File: config.mk
export PLATFORM = ihp-sg13g2
export DESIGN_NAME = cpu_trace_buffer
export DESIGN_NICKNAME = d
export VERILOG_FILES = /design/src/rtl/trace_pkg.sv /design/src/rtl/trace_fifo.sv /design/src/rtl/cpu_trace_buffer.sv
export SDC_FILE = /design/constraint.sdc
export NUM_CORES = 1
export LEC_CHECK = 0
export BUFFER_PORTS_ARGS = -buffer_cell sg13g2_buf_2
export CAP_MARGIN = 20
export CORE_ASPECT_RATIO = 0.75
export CORE_MARGIN = 20
export CORE_UTILIZATION = 47
export DETAILED_ROUTE_END_ITERATION = 12
export PLACE_DENSITY = 0.78
export SYNTH_ARGS = -nofsm -noshare
export SYNTH_HDL_FRONTEND = slang
export SYNTH_SLANG_ARGS = --single-unit
File: constraint.sdc
create_clock -name clock -period 1.7 [get_ports clock]
set_clock_uncertainty 0.15 [all_clocks]
set_input_delay 0.085 -clock clock [delete_from_list [all_inputs] [get_ports clock]]
set_output_delay 0.085 -clock clock [all_outputs]
set_load 0.05 [all_outputs]
File: src/rtl/trace_pkg.sv
// Shared types and entry layout for the CPU trace buffer.
// One entry is {seq[6:0], overflow, pc[31:0], wb_data[31:0]}.
package trace_pkg;

  typedef enum logic [1:0] {
    IDLE    = 2'd0,
    CAPTURE = 2'd1,
    POST    = 2'd2,
    HALT    = 2'd3
  } state_t;

  localparam int ENTRY_W = 72;
  localparam int WB_LSB  = 0;
  localparam int PC_LSB  = 32;
  localparam int OVF_BIT = 64;
  localparam int SEQ_LSB = 65;

  function automatic logic [ENTRY_W-1:0] pack_entry(
    input logic [6:0]  seq,
    input logic        ovf,
    input logic [31:0] pc,
    input logic [31:0] wb
  );
    logic [ENTRY_W-1:0] e;
    e = '0;
    e[SEQ_LSB +: 7]  = seq;
    e[OVF_BIT]       = ovf;
    e[PC_LSB +: 32]  = pc;
    e[WB_LSB +: 32]  = wb;
    return e;
  endfunction

endpackage

File: src/rtl/trace_fifo.sv
// Entry storage for the trace buffer: DEPTH x 72 circular FIFO.
// A push into a full FIFO is accepted only when a pop frees a slot.
module trace_fifo
  import trace_pkg::*;
#(
  parameter int DEPTH = 16
) (
  input  logic               clock,
  input  logic               reset,
  input  logic               push,
  input  logic               pop,
  input  logic [ENTRY_W-1:0] din,
  output logic [ENTRY_W-1:0] dout,
  output logic               full,
  output logic               empty,
  output logic [6:0]         count
);

  localparam int AW = $clog2(DEPTH);

  logic [ENTRY_W-1:0] mem [DEPTH];
  logic [AW-1:0]      wr_ptr;
  logic [AW-1:0]      rd_ptr;
  logic               do_push;
  logic               do_pop;

  assign empty   = (count == 7'd0);
  assign full    = (count == 7'(DEPTH));
  assign do_pop  = pop && !empty;
  assign do_push = push && (!full || do_pop);
  assign dout    = empty ? '0 : mem[rd_ptr];

  always_ff @(posedge clock) begin
    if (!reset) begin
      wr_ptr <= '0;
      rd_ptr <= '0;
      count  <= '0;
    end else begin
      if (do_push) wr_ptr <= wr_ptr + 1'b1;
      if (do_pop)  rd_ptr <= rd_ptr + 1'b1;
      count <= count + {6'd0, do_push} - {6'd0, do_pop};
    end
  end

  always_ff @(posedge clock) begin
    if (reset && do_push) mem[wr_ptr] <= din;
  end

endmodule

File: src/rtl/cpu_trace_buffer.sv
// Captures one entry per instruction fetch into a FIFO, with a PC
// trigger followed by a programmable number of post-trigger entries.
module cpu_trace_buffer
  import trace_pkg::*;
#(
  parameter int         DEPTH       = 16,
  parameter logic [6:0] FETCH_STATE = 7'd0
) (
  input  logic               clock,
  input  logic               reset,
  input  logic [6:0]         estado,
  input  logic [31:0]        pc,
  input  logic [31:0]        wb_data,
  input  logic               overflow,
  input  logic               arm,
  input  logic               trig_en,
  input  logic [31:0]        trig_pc,
  input  logic [3:0]         post_count,
  output logic               rd_valid,
  input  logic               rd_ready,
  output logic [ENTRY_W-1:0] rd_data,
  output logic [1:0]         mode,
  output logic [6:0]         fill,
  output logic [7:0]         dropped
);

  state_t     state;
  state_t     state_d;
  logic [6:0] estado_q;
  logic [6:0] seq;
  logic [3:0] pcnt;
  logic [3:0] pcnt_d;
  logic [7:0] drop_q;
  logic       fetch;
  logic       push;
  logic       pop;
  logic       full;
  logic       empty;
  logic       lost;

  assign fetch = (estado == FETCH_STATE) && (estado_q != FETCH_STATE);
  assign push  = fetch && (state == CAPTURE || state == POST);
  assign pop   = rd_valid && rd_ready;
  assign lost  = push && full && !pop;

  assign rd_valid = !empty;
  assign mode     = state;
  assign dropped  = drop_q;

  trace_fifo #(.DEPTH(DEPTH)) u_fifo (
    .clock (clock),
    .reset (reset),
    .push  (push),
    .pop   (pop),
    .din   (pack_entry(seq, overflow, pc, wb_data)),
    .dout  (rd_data),
    .full  (full),
    .empty (empty),
    .count (fill)
  );

  // estado_q resets to the fetch code so a held fetch state is not an event
  always_ff @(posedge clock) begin
    if (!reset) begin
      state    <= IDLE;
      estado_q <= FETCH_STATE;
      seq      <= '0;
      pcnt     <= '0;
      drop_q   <= '0;
    end else begin
      state    <= state_d;
      estado_q <= estado;
      pcnt     <= pcnt_d;
      if (push) seq <= seq + 7'd1;
      if (lost && drop_q != 8'hff) drop_q <= drop_q + 8'd1;
    end
  end

  always_comb begin
    state_d = state;
    pcnt_d  = pcnt;
    unique case (state)
      IDLE: if (arm) state_d = CAPTURE;
      CAPTURE: begin
        if (push && trig_en && pc == trig_pc) begin
          state_d = POST;
          pcnt_d  = post_count;
        end
      end
      POST: begin
        if (pcnt == 4'd0) begin
          state_d = HALT;
        end else if (push) begin
          pcnt_d = pcnt - 4'd1;
          if (pcnt == 4'd1) state_d = HALT;
        end
      end
      HALT: if (arm) state_d = CAPTURE;
      default: state_d = IDLE;
    endcase
  end

endmodule

==> results.txt, run 1 <==
----------------------------------------------------
[Timing]
  Final Max Tran Viols ... 0
  Slack of the critical path ... -0.2883 ns
  Peak clock frequency supported by timing ... 503.0 MHz
  Hold Fails Final Rpt ... 0
  Minimum clock period ... 1.988 ns
  Fin crit share ... 117.0%
  Worst Hold Slack ... 0.09810 ns
  Pins over their fanout limit ... 1
  Setup Total Neg Slack ... -90.78 ns
  Worst slew pin tran ... 0.4465 ns
  Normalized max-slew margin ... 82.19%
  Unrepaired setup endpoints after global routing ... yes
  Total of endpoints with negative setup slack in the final report ... 1123

[Synth]
  Number of warning messages in the yosys log ... 1
  Syn Area/Cell ... 29.54 µm²
  Synthesized cell area ... 103100 µm²
  Multiplexer share of the synthesized area ... 33.50%
  Number of storage elements in the synthesis netlist ... 1199
  Largest family of logic cells by synthesized area ... multiplexers
  Xor/xnor share of the synthesized area ... 0.8308%
  Sequential-to-total area share from yosys stat ... 56.98%
  Number of distinct standard cells referenced by the synthesized netlist ... 34
  Number of instances in the synthesized netlist ... 3490
  Primary flip-flop cell chosen by synthesis mapping ... sg13g2_dfrbpq_1
  Simple-Gate Fraction of Synth Area ... 2.332%
  Fraction of the mapped netlist area in compound gates ... 0.3150%

[Final layout]
  Net count reported at finish ... 5666
  Finished layout cell area ... 137200 µm²
  Top library cells by usage in the layout, fill and taps aside ... 1199 x sg13g2_tiehi, 1192 x sg13g2_dfrbpq_1, 1147 x sg13g2_mux2_1, 449 x sg13g2_buf_16, 360 x sg13g2_mux4_1
  Fraction of final layout cells with drive strength greater than 1 ... 17.21%
  Final std cells w/o fill ... 5562
  Layout Utilization ... 63.33%
  Filler cell count ... 8756
  Antenna cells ... 0
  Most frequent standard cell in the layout excluding fill and tap cells ... sg13g2_tiehi
  Relative area change from synthesis to final layout ... 33.06%

[Routing]
  Wire length on Metal3 ... 91900 µm
  Total via count in the routed design ... 33780
  Number of DRC violations after detailed-routing iteration 0 ... 1680
  Metal4 routed wirelength ... 4804 µm
  Number of nets still failing antenna checks after routing ... 0
  Wire per inst ... 37.94 µm
  Iteration count of the initial detailed-routing pass ... 5
  Remaining DRCs ... 0
  Final wirelength ... 211000 µm
  Wire length the detailed router placed on Metal2 ... 114300 µm
  Routed vias/inst ... 6.073

[Critical path]
  Crit-path cells ... buf_8, buf_16, buf_16, buf_16, mux4_1, mux4_1, and2_1, buf_8
  Crit path capture type ... primary output
  CP most frequent cell ... sg13g2_buf_16
  Delay-heaviest family, CP ... multiplexers
  Count of buffering cells on the critical path with inverters included ... 5
  Worst setup SP type ... flip-flop
  CP max FO ... 7
  Slowest library cell on the worst path ... sg13g2_mux4_1
  Critical setup path kind ... reg2out
  Data required, critical path ... 1.46 ns
  Arrival time worst endpoint ... 1.75 ns
  Biggest cell delay along the critical path ... 0.27 ns

[GRT]
  Number of global-route vias before repair ... 36520
  Initial antenna violation count ... 1
  Overall track demand over capacity in global routing ... 9.835%
  Global-route wire length before repair ... 295400 µm
  Largest net degree at the start of global routing ... 17
  GR Overflow Total ... 0

[Die]
  Die Ht ... 445.6 µm
  Overall die area ... 258800 µm²
  Die outline width ... 580.8 µm
  Number of tap instances ... 0
  Placement row count ... 106
  Initial core utilization ... 47.60%
  Core Area ... 216600 µm²
  Ports ... 203

[Place]
  Final estimated routing congestion in global placement ... 0.4793
  Cell area after placement ... 116900 µm²
  Post-DP HPWL ... 146200 µm
  Number of buffers added on ports ... 202
  Pre-CTS setup slack ... -0.2511 ns
  Placed cell count ... 5123

[Pwr]
  Tot Pwr ... 70.88 mW
  PD cells ... 516.8 nW/µm²
  Maximum vdd drop ... 0.03531 V
  Static power due to leakage ... 6421 nW

[Clock tree]
  CTS clk-pin slew, worst paths ... 0.03 ns
  Inserted Clock Buffers ... 199
  Number of sinks on the clock net ... 1199
  CTS tree ... done
  H-tree Lvls ... 5
  Worst skew pair latency ... 0.42 ns
  Maximum clock insertion buffer count ... 4
  Clock root buffer ... sg13g2_buf_16

[Status]
  Failing checks ... fanout limit, setup timing
  Result of the run ... finished, violations left

[Worst hold path]
  Type of the worst min-delay path ... in2reg

[Run]
  Number of maximum-capacitance constraint violations ... 0

----------------------------------------------------
-- flip-flops by register name (all words and copies together), names as in the netlist, named ones only --
register       flops
u_fifo.rd_ptr      4
u_fifo.count       7
dropped            8
pcnt               4
estado_q           7
seq                7
mode               2
u_fifo.wr_ptr      4
u_fifo.mem      1152
-- report_power, final --
part | internal [mW] | switching, mW
Clock | 17.9 | 8.83
Sequential | 38.4 | 0.0502
Combinational | 2.89 | 2.81
Total | 59.2 | 11.7
-- synthesized netlist by cell type (3+ instances only) --
cell type        number  area share (%)
sg13g2_dfrbpq_1    1199              57
sg13g2_mux2_1      1147              20
sg13g2_mux4_1       360              13
sg13g2_buf_1        232             1.6
sg13g2_buf_8         93             2.1
sg13g2_and2_1        88            0.77
sg13g2_nor2_1        48            0.34
sg13g2_buf_2         41            0.36
sg13g2_xor2_1        39            0.55
sg13g2_buf_16        36             1.6
sg13g2_nand2_1       29            0.20
sg13g2_nand3_1       24            0.21
sg13g2_xnor2_1       20            0.28
sg13g2_o21ai_1       19            0.17
sg13g2_buf_4         18            0.25
sg13g2_inv_1         15           0.079
sg13g2_nand4_1       14            0.15
sg13g2_nor3_1        11           0.097
sg13g2_a21oi_1       10           0.088
sg13g2_nor4_2         8            0.17
sg13g2_and3_1         7           0.086
sg13g2_nor4_1         7           0.074
sg13g2_and4_1         5           0.070
sg13g2_nand2b_1       4           0.035
sg13g2_nor3_2         3           0.048
-- final timing paths --
kind / slack (ns) / cells after the start / to / startpoint
max: -0.29 / 8 / rd_data[15] / flip-flop
min: 0.1 / 3 / u_fifo.mem[8][31] / wb_data[31]
max reg2reg: -0.19 / 11 / u_fifo.mem[12][6] / mode[0]
min reg2reg: 0.14 / 2 / u_fifo.mem[2][67] / u_fifo.mem[2][67]
-- logic make-up (layout without fill, tap and decap cells) --
logic type,count (synthesis),count (layout)
mux,1507,1507
flops,1199,1199
buf+inv,435,1309
simple gates,255,255
xor+xnor,59,59
compound gates,34,34
other cells,1,1199
-- routing by layer --
layer	part of all wire [%]	global-route usage [%]	vias to the layer above
Metal1	-	-	17140
Metal2	54	23.29	16070
Metal3	44	16.40	563
Metal4	2.3	0.3070	4
Metal5	0.017	0	-
-- cell type report --
cell class	instances	area [µm²]	area share [%]
clock buffer	209	9480	6.912
clock inverter	1	5.443	0.003969
inverter	15	81.65	0.05953
multi-input combinational	1855	38190	27.85
sequential	1199	58750	42.83
tie	1199	8702	6.344
timing repair buffer	1084	21940	16.00
-- timing repair --
action / 4_1_cts / 5_1_grt
setup buffers: 49 / 92
hold buffers: 93 / 5
setup endpoints to repair: 1104 / 1180
hold endpoints to repair: 884 / 12
gates resized for setup: 409 / 266
pin swaps: 38 / 24
-- worst min-delay path, delay by kind of cell --
| kind | cells | cell delay [ns] |
|---|---|---|
| muxes | 1 | 0.09 |
| buffers and inverters | 2 | 0.43 |
(Power assumes the default switching activity.)
==> run 2: changes to the inputs <==
Settings changed: PLACE_DENSITY 0.78 to 0.76, SLEW_MARGIN set to 15.
Clock period 1.7 ns to 1.9 ns, I/O delays scaled along.
==> results.txt, run 2 (same netlist as run 1, synthesis figures left out) <==
----------------------------------------------------
[Die]
  Ports ... 203
  Number of tap instances ... 0
  Die Ht ... 445.6 µm
  Placement row count ... 106
  Overall die area ... 258800 µm²
  Die outline width ... 580.8 µm
  Core Area ... 216600 µm²
  Initial core utilization ... 47.60%

[Critical path]
  CP max FO ... 8
  Arrival time worst endpoint ... 1.71 ns
  Reg-to-reg critical path startpoint ... mode[0]
  Capture instance of the worst register-to-register path ... u_fifo.mem[2][37]
  Data required, critical path ... 1.65 ns
  Number of cells on the worst reg-to-reg path ... 10
  Worst setup path endpoint ... rd_data[35]
  Worst setup SP type ... flip-flop
  Setup slack, reg-to-reg ... 0.06 ns
  Critical setup path kind ... reg2out
  Crit path capture type ... primary output

[Status]
  Failing checks ... fanout limit, setup timing
  Result of the run ... finished, violations left

[Final layout]
  Layout Utilization ... 59.77%
  Max FFs per register ... 1152
  Total area of sequential cells ... 58740 µm²
  Fraction of final layout cells with drive strength greater than 1 ... 15.37%
  Top library cells by usage in the layout, fill and taps aside ... 1199 x sg13g2_tiehi, 1196 x sg13g2_dfrbpq_1, 1147 x sg13g2_mux2_1, 360 x sg13g2_mux4_1, 266 x sg13g2_buf_16
  Filler cell count ... 9725
  Largest reg by FF count ... u_fifo.mem
  Antenna cells ... 0
  Net count reported at finish ... 5518
  Relative area change from synthesis to final layout ... 25.56%
  Finished layout cell area ... 129400 µm²
  Most frequent standard cell in the layout excluding fill and tap cells ... sg13g2_tiehi
  Area of combinational cells with multiple inputs ... 38170 µm²

[Timing]
  Total of endpoints with negative setup slack in the final report ... 36
  Slack of the critical path ... -0.05518 ns
  Worst slew pin tran ... 0.3306 ns
  Final Max Tran Viols ... 0
  Normalized max-slew margin ... 86.81%
  Hold Fails Final Rpt ... 0
  Worst Hold Slack ... 0.1045 ns
  Fin crit share ... 102.9%
  Unrepaired setup endpoints after global routing ... yes
  Pins over their fanout limit ... 1
  Peak clock frequency supported by timing ... 511.5 MHz
  Minimum clock period ... 1.955 ns

[GRT]
  Initial antenna violation count ... 0
  Largest net degree at the start of global routing ... 17
  Overall track demand over capacity in global routing ... 9.579%
  Global-route wire length before repair ... 288100 µm
  Number of global-route vias before repair ... 35880
  GR Overflow Total ... 0

[Clock tree]
  H-tree Lvls ... 5
  Inserted Clock Buffers ... 199
  CTS clk-pin slew, worst paths ... 0.02 ns
  Number of sinks on the clock net ... 1199
  Clock root buffer ... sg13g2_buf_16
  CTS tree ... done
  Worst skew pair latency ... 0.42 ns
  Maximum clock insertion buffer count ... 4

[Routing]
  Number of DRC violations after detailed-routing iteration 0 ... 1418
  Routed vias/inst ... 5.934
  Final wirelength ... 195800 µm
  Number of nets still failing antenna checks after routing ... 0
  Remaining DRCs ... 0
  Iteration count of the initial detailed-routing pass ... 5
  Wire per inst ... 36.16 µm
  Total via count in the routed design ... 32130

[Place]
  Cell area after placement ... 114600 µm²
  Post-DP HPWL ... 143800 µm
  Final estimated routing congestion in global placement ... 0.4639
  Number of buffers added on ports ... 202
  Pre-CTS setup slack ... -0.2306 ns

[Worst hold path]
  Type of the worst min-delay path ... in2reg
  Worst hold path stage count ... 7

[Run]
  Number of maximum-capacitance constraint violations ... 0

[Pwr]
  Tot Pwr ... 63.30 mW
  Static power due to leakage ... 6599 nW
  Maximum vdd drop ... 0.008012 V
  PD cells ... 489.0 nW/µm²

----------------------------------------------------
## run 2: cell count changes in the layout (fill, tap and decap cells not counted), moves of 8 or more
cell,change
sg13g2_buf_16,-183
sg13g2_buf_1,-44
sg13g2_buf_2,+10
sg13g2_and2_1,+8
sg13g2_and2_2,-8
sg13g2_buf_8,-19
sg13g2_buf_4,+84
## run 2: per-layer routing
metal   global-route usage (%)  wire [µm]
Metal2                   22.46     102800
Metal4                  0.1743       2909
Metal3                   16.26      90050
Metal5                       0          0
## run 2: where the power goes
group,internal [mW],switching [mW]
clock,16.0,7.82
combinational,2.55,2.50
sequential,34.4,0.0518
total,52.9,10.4
## run 2: what timing repair did
| item | in CTS | in global routing |
|---|---|---|
| resized for setup | 305 | 77 |
| hold buffers | 102 | 0 |
| setup buffers | 18 | 35 |
| endpoints found under the setup margin | 330 | 724 |
| pin swaps | 36 | 22 |
| endpoints found under the hold margin | 849 | 0 |
## run 2: how the worst min path moves through the flow
| stage | from | endpoint | slack (ns) |
|---|---|---|---|
| 2_1_floorplan | estado[0] | estado_q[0] | 0.03 |
| 3_3_place_gp | estado[2] | estado_q[2] | 0.11 |
| 3_5_place_dp | estado[6] | estado_q[6] | 0.11 |
| 4_1_cts | wb_data[23] | u_fifo.mem[14][23] | 0.003 |
| 5_1_grt | overflow | u_fifo.mem[1][64] | 0.03 |
| 6_report | trig_pc[9] | pcnt[0] | 0.10 |
## run 2: worst max-delay path, stage by stage, from the launching register on
cell	delay, ns
sg13g2_dfrbpq_2	0.22
sg13g2_buf_16	0.11
sg13g2_buf_16	0.09
sg13g2_buf_4	0.10
sg13g2_mux4_1	0.23
sg13g2_mux4_1	0.31
sg13g2_and2_1	0.13
sg13g2_buf_8	0.09
## run 2: per-stage QoR
stage	instances	setup TNS [ns]
after floorplan	4688	0
after global placement	5053	-50.97
after detailed placement	5053	-57.75
final	5414	-0.5477
after CTS	5383	-7.209
after global routing	5414	-12.34
## run 2: cell type report
| cell class | instances | share of cell area (%) |
|---|---|---|
| Clock buffer | 209 | 7.324 |
| Tie cell | 1199 | 6.723 |
| Inverter | 15 | 0.06308 |
| Timing Repair Buffer | 936 | 11.01 |
| Multi-Input combinational cell | 1855 | 29.49 |
| Clock inverter | 1 | 0.004205 |
| Sequential cell | 1199 | 45.38 |
==> run 3: changes to the inputs <==
Settings changed: CTS_BUF_LIST set to sg13g2_buf_8.
==> results.txt, run 3 (same netlist as run 1, synthesis figures left out) <==
----------------------------------------------------
[Status]
  Result of the run ... finished, violations left
  Failing checks ... fanout limit, setup timing

[Clock tree]
  Worst skew pair latency ... 0.48 ns
  H-tree Lvls ... 5
  CTS clk-pin slew, worst paths ... 0.03 ns
  CTS tree ... done
  Inserted Clock Buffers ... 199
  Clock root buffer ... sg13g2_buf_8
  Number of sinks on the clock net ... 1199
  Maximum clock insertion buffer count ... 4

[Routing]
  Iteration count of the initial detailed-routing pass ... 4
  Metal4 routed wirelength ... 2281 µm
  Uppermost layer routed ... Metal4
  Number of nets still failing antenna checks after routing ... 0
  Routed vias/inst ... 5.903
  Remaining DRCs ... 0
  Wire length on Metal3 ... 89930 µm
  Wire length the detailed router placed on Metal2 ... 101500 µm
  Wire per inst ... 35.63 µm
  Number of DRC violations after detailed-routing iteration 0 ... 1264
  Total via count in the routed design ... 32100
  Final wirelength ... 193800 µm

[GRT]
  Number of global-route vias before repair ... 35920
  Global-route wire length before repair ... 285700 µm
  Initial antenna violation count ... 0
  GR Overflow Total ... 0
  Largest net degree at the start of global routing ... 17
  Overall track demand over capacity in global routing ... 9.485%

[Final layout]
  Fraction of final layout cells with drive strength greater than 1 ... 15.10%
  Top library cells by usage in the layout, fill and taps aside ... 1199 x sg13g2_tiehi, 1197 x sg13g2_dfrbpq_1, 1147 x sg13g2_mux2_1, 386 x sg13g2_buf_8, 360 x sg13g2_mux4_1
  Layout Utilization ... 57.66%
  Most frequent standard cell in the layout excluding fill and tap cells ... sg13g2_tiehi
  Antenna cells ... 0
  Net count reported at finish ... 5542
  Max FFs per register ... 1152
  Largest reg by FF count ... u_fifo.mem
  Relative area change from synthesis to final layout ... 21.12%

[Critical path]
  Data required, critical path ... 1.65 ns
  Slowest library cell on the worst path ... sg13g2_mux4_1
  Reg-to-reg critical path startpoint ... u_fifo.count[1]
  Crit path capture type ... primary output
  CP max FO ... 8
  Critical setup path kind ... reg2out
  Arrival time worst endpoint ... 1.76 ns
  Worst setup SP type ... flip-flop
  Crit-path cells ... buf_8, buf_8, buf_8, buf_8, mux4_1, mux4_1, and2_1, buf_4
  CP most frequent cell ... sg13g2_buf_8
  Biggest cell delay along the critical path ... 0.24 ns

[Timing]
  Worst slew pin tran ... 0.3183 ns
  Slack of the critical path ... -0.1081 ns
  Total of endpoints with negative setup slack in the final report ... 68
  Pins over their fanout limit ... 1
  Minimum clock period ... 2.008 ns
  Final Max Tran Viols ... 0
  Fin crit share ... 105.7%
  Peak clock frequency supported by timing ... 498.0 MHz
  Hold Fails Final Rpt ... 0
  Unrepaired setup endpoints after global routing ... yes
  Normalized max-slew margin ... 87.30%

[Pwr]
  Logic pwr share ... 9.3%
  Switching share of total power ... 16.70%
  Sequential fraction of design power ... 63.7%
  PD cells ... 432.0 nW/µm²
  Static power due to leakage ... 6701 nW
  Maximum vdd drop ... 0.01296 V
  Total net switching power ... 9.011 mW
  Cell-internal power ... 44.93 mW
  Part of the power in the clock network ... 27.0%
  Tot Pwr ... 53.94 mW

[Place]
  Number of buffers added on ports ... 202
  Final estimated routing congestion in global placement ... 0.4639
  Post-DP HPWL ... 143800 µm

[Die]
  Die Ht ... 445.6 µm
  Core Area ... 216600 µm²
  Number of tap instances ... 0
  Overall die area ... 258800 µm²
  Die outline width ... 580.8 µm
  Ports ... 203
  Initial core utilization ... 47.60%
  Placement row count ... 106

[Worst hold path]
  Hold Crit Start ... wb_data[10]
  Type of the worst min-delay path ... in2reg

[Run]
  Number of maximum-capacitance constraint violations ... 0

----------------------------------------------------
[run 3: final cells by class]
cell class | count | area, µm²
Fill cell | 10250 | 91700
Sequential cell | 1199 | 58740
Multi-Input combinational cell | 1855 | 38150
Timing Repair Buffer | 960 | 14250
Tie cell | 1199 | 8702
Clock buffer | 209 | 4930
Inverter | 15 | 81.65
Clock inverter | 1 | 5.443
[run 3: through the flow]
stage	instance area (µm²)	worst slack [ns]	hold slack [ns]	setup TNS, ns	instances
after floorplan	111800	0.08738	0.03154	0	4688
after global placement	114600	-0.2248	0.1108	-50.97	5053
after detailed placement	114600	-0.2306	0.1065	-57.75	5053
after CTS	124000	-0.1871	0.0009923	-9.957	5399
after global routing	124900	-0.2565	0.0004560	-15.41	5438
final	124900	-0.1081	0.06106	-3.413	5438
[run 3: critical path, delay by kind of cell, from the launching register on]
kind | cells | cell delay (ns)
AND/OR/NAND/NOR | 1 | 0.09
flip-flops | 1 | 0.22
buffers and inverters | 5 | 0.52
multiplexers | 2 | 0.44
[run 3: timing repair]
| action | in CTS | in global routing |
|---|---|---|
| gates resized for setup | 294 | 66 |
| gates cloned | 0 | 0 |
| hold endpoints to repair | 973 | 4 |
| setup endpoints to repair | 465 | 708 |
| hold buffers | 117 | 3 |
| pin swaps | 33 | 17 |
| setup buffers | 19 | 38 |
[run 3: final timing paths]
path | end | slack [ns] | cells after the start
min | u_fifo.mem[4][10] | 0.06 | 3
min reg2reg | u_fifo.mem[11][67] | 0.14 | 2
max reg2reg | u_fifo.mem[5][7] | 0.04 | 12
max | rd_data[24] | -0.11 | 8
[run 3: power groups by stage]
stage	clock [mW]	combinational [mW]	sequential [mW]
2_1_floorplan	0	3.75	34.7
3_3_place_gp	0	5.48	34.7
3_5_place_dp	0	5.51	34.7
4_1_cts	14.6	4.96	34.3
5_1_grt	15.6	5.38	34.3
6_report	14.6	5.02	34.3
[run 3: layer usage]
metal | vias up | track usage [%]
Metal1 | 16860 | -
Metal2 | 14950 | 22.10
Metal3 | 297 | 16.23
Metal4 | 0 | 0.1343
Metal5 | - | 0
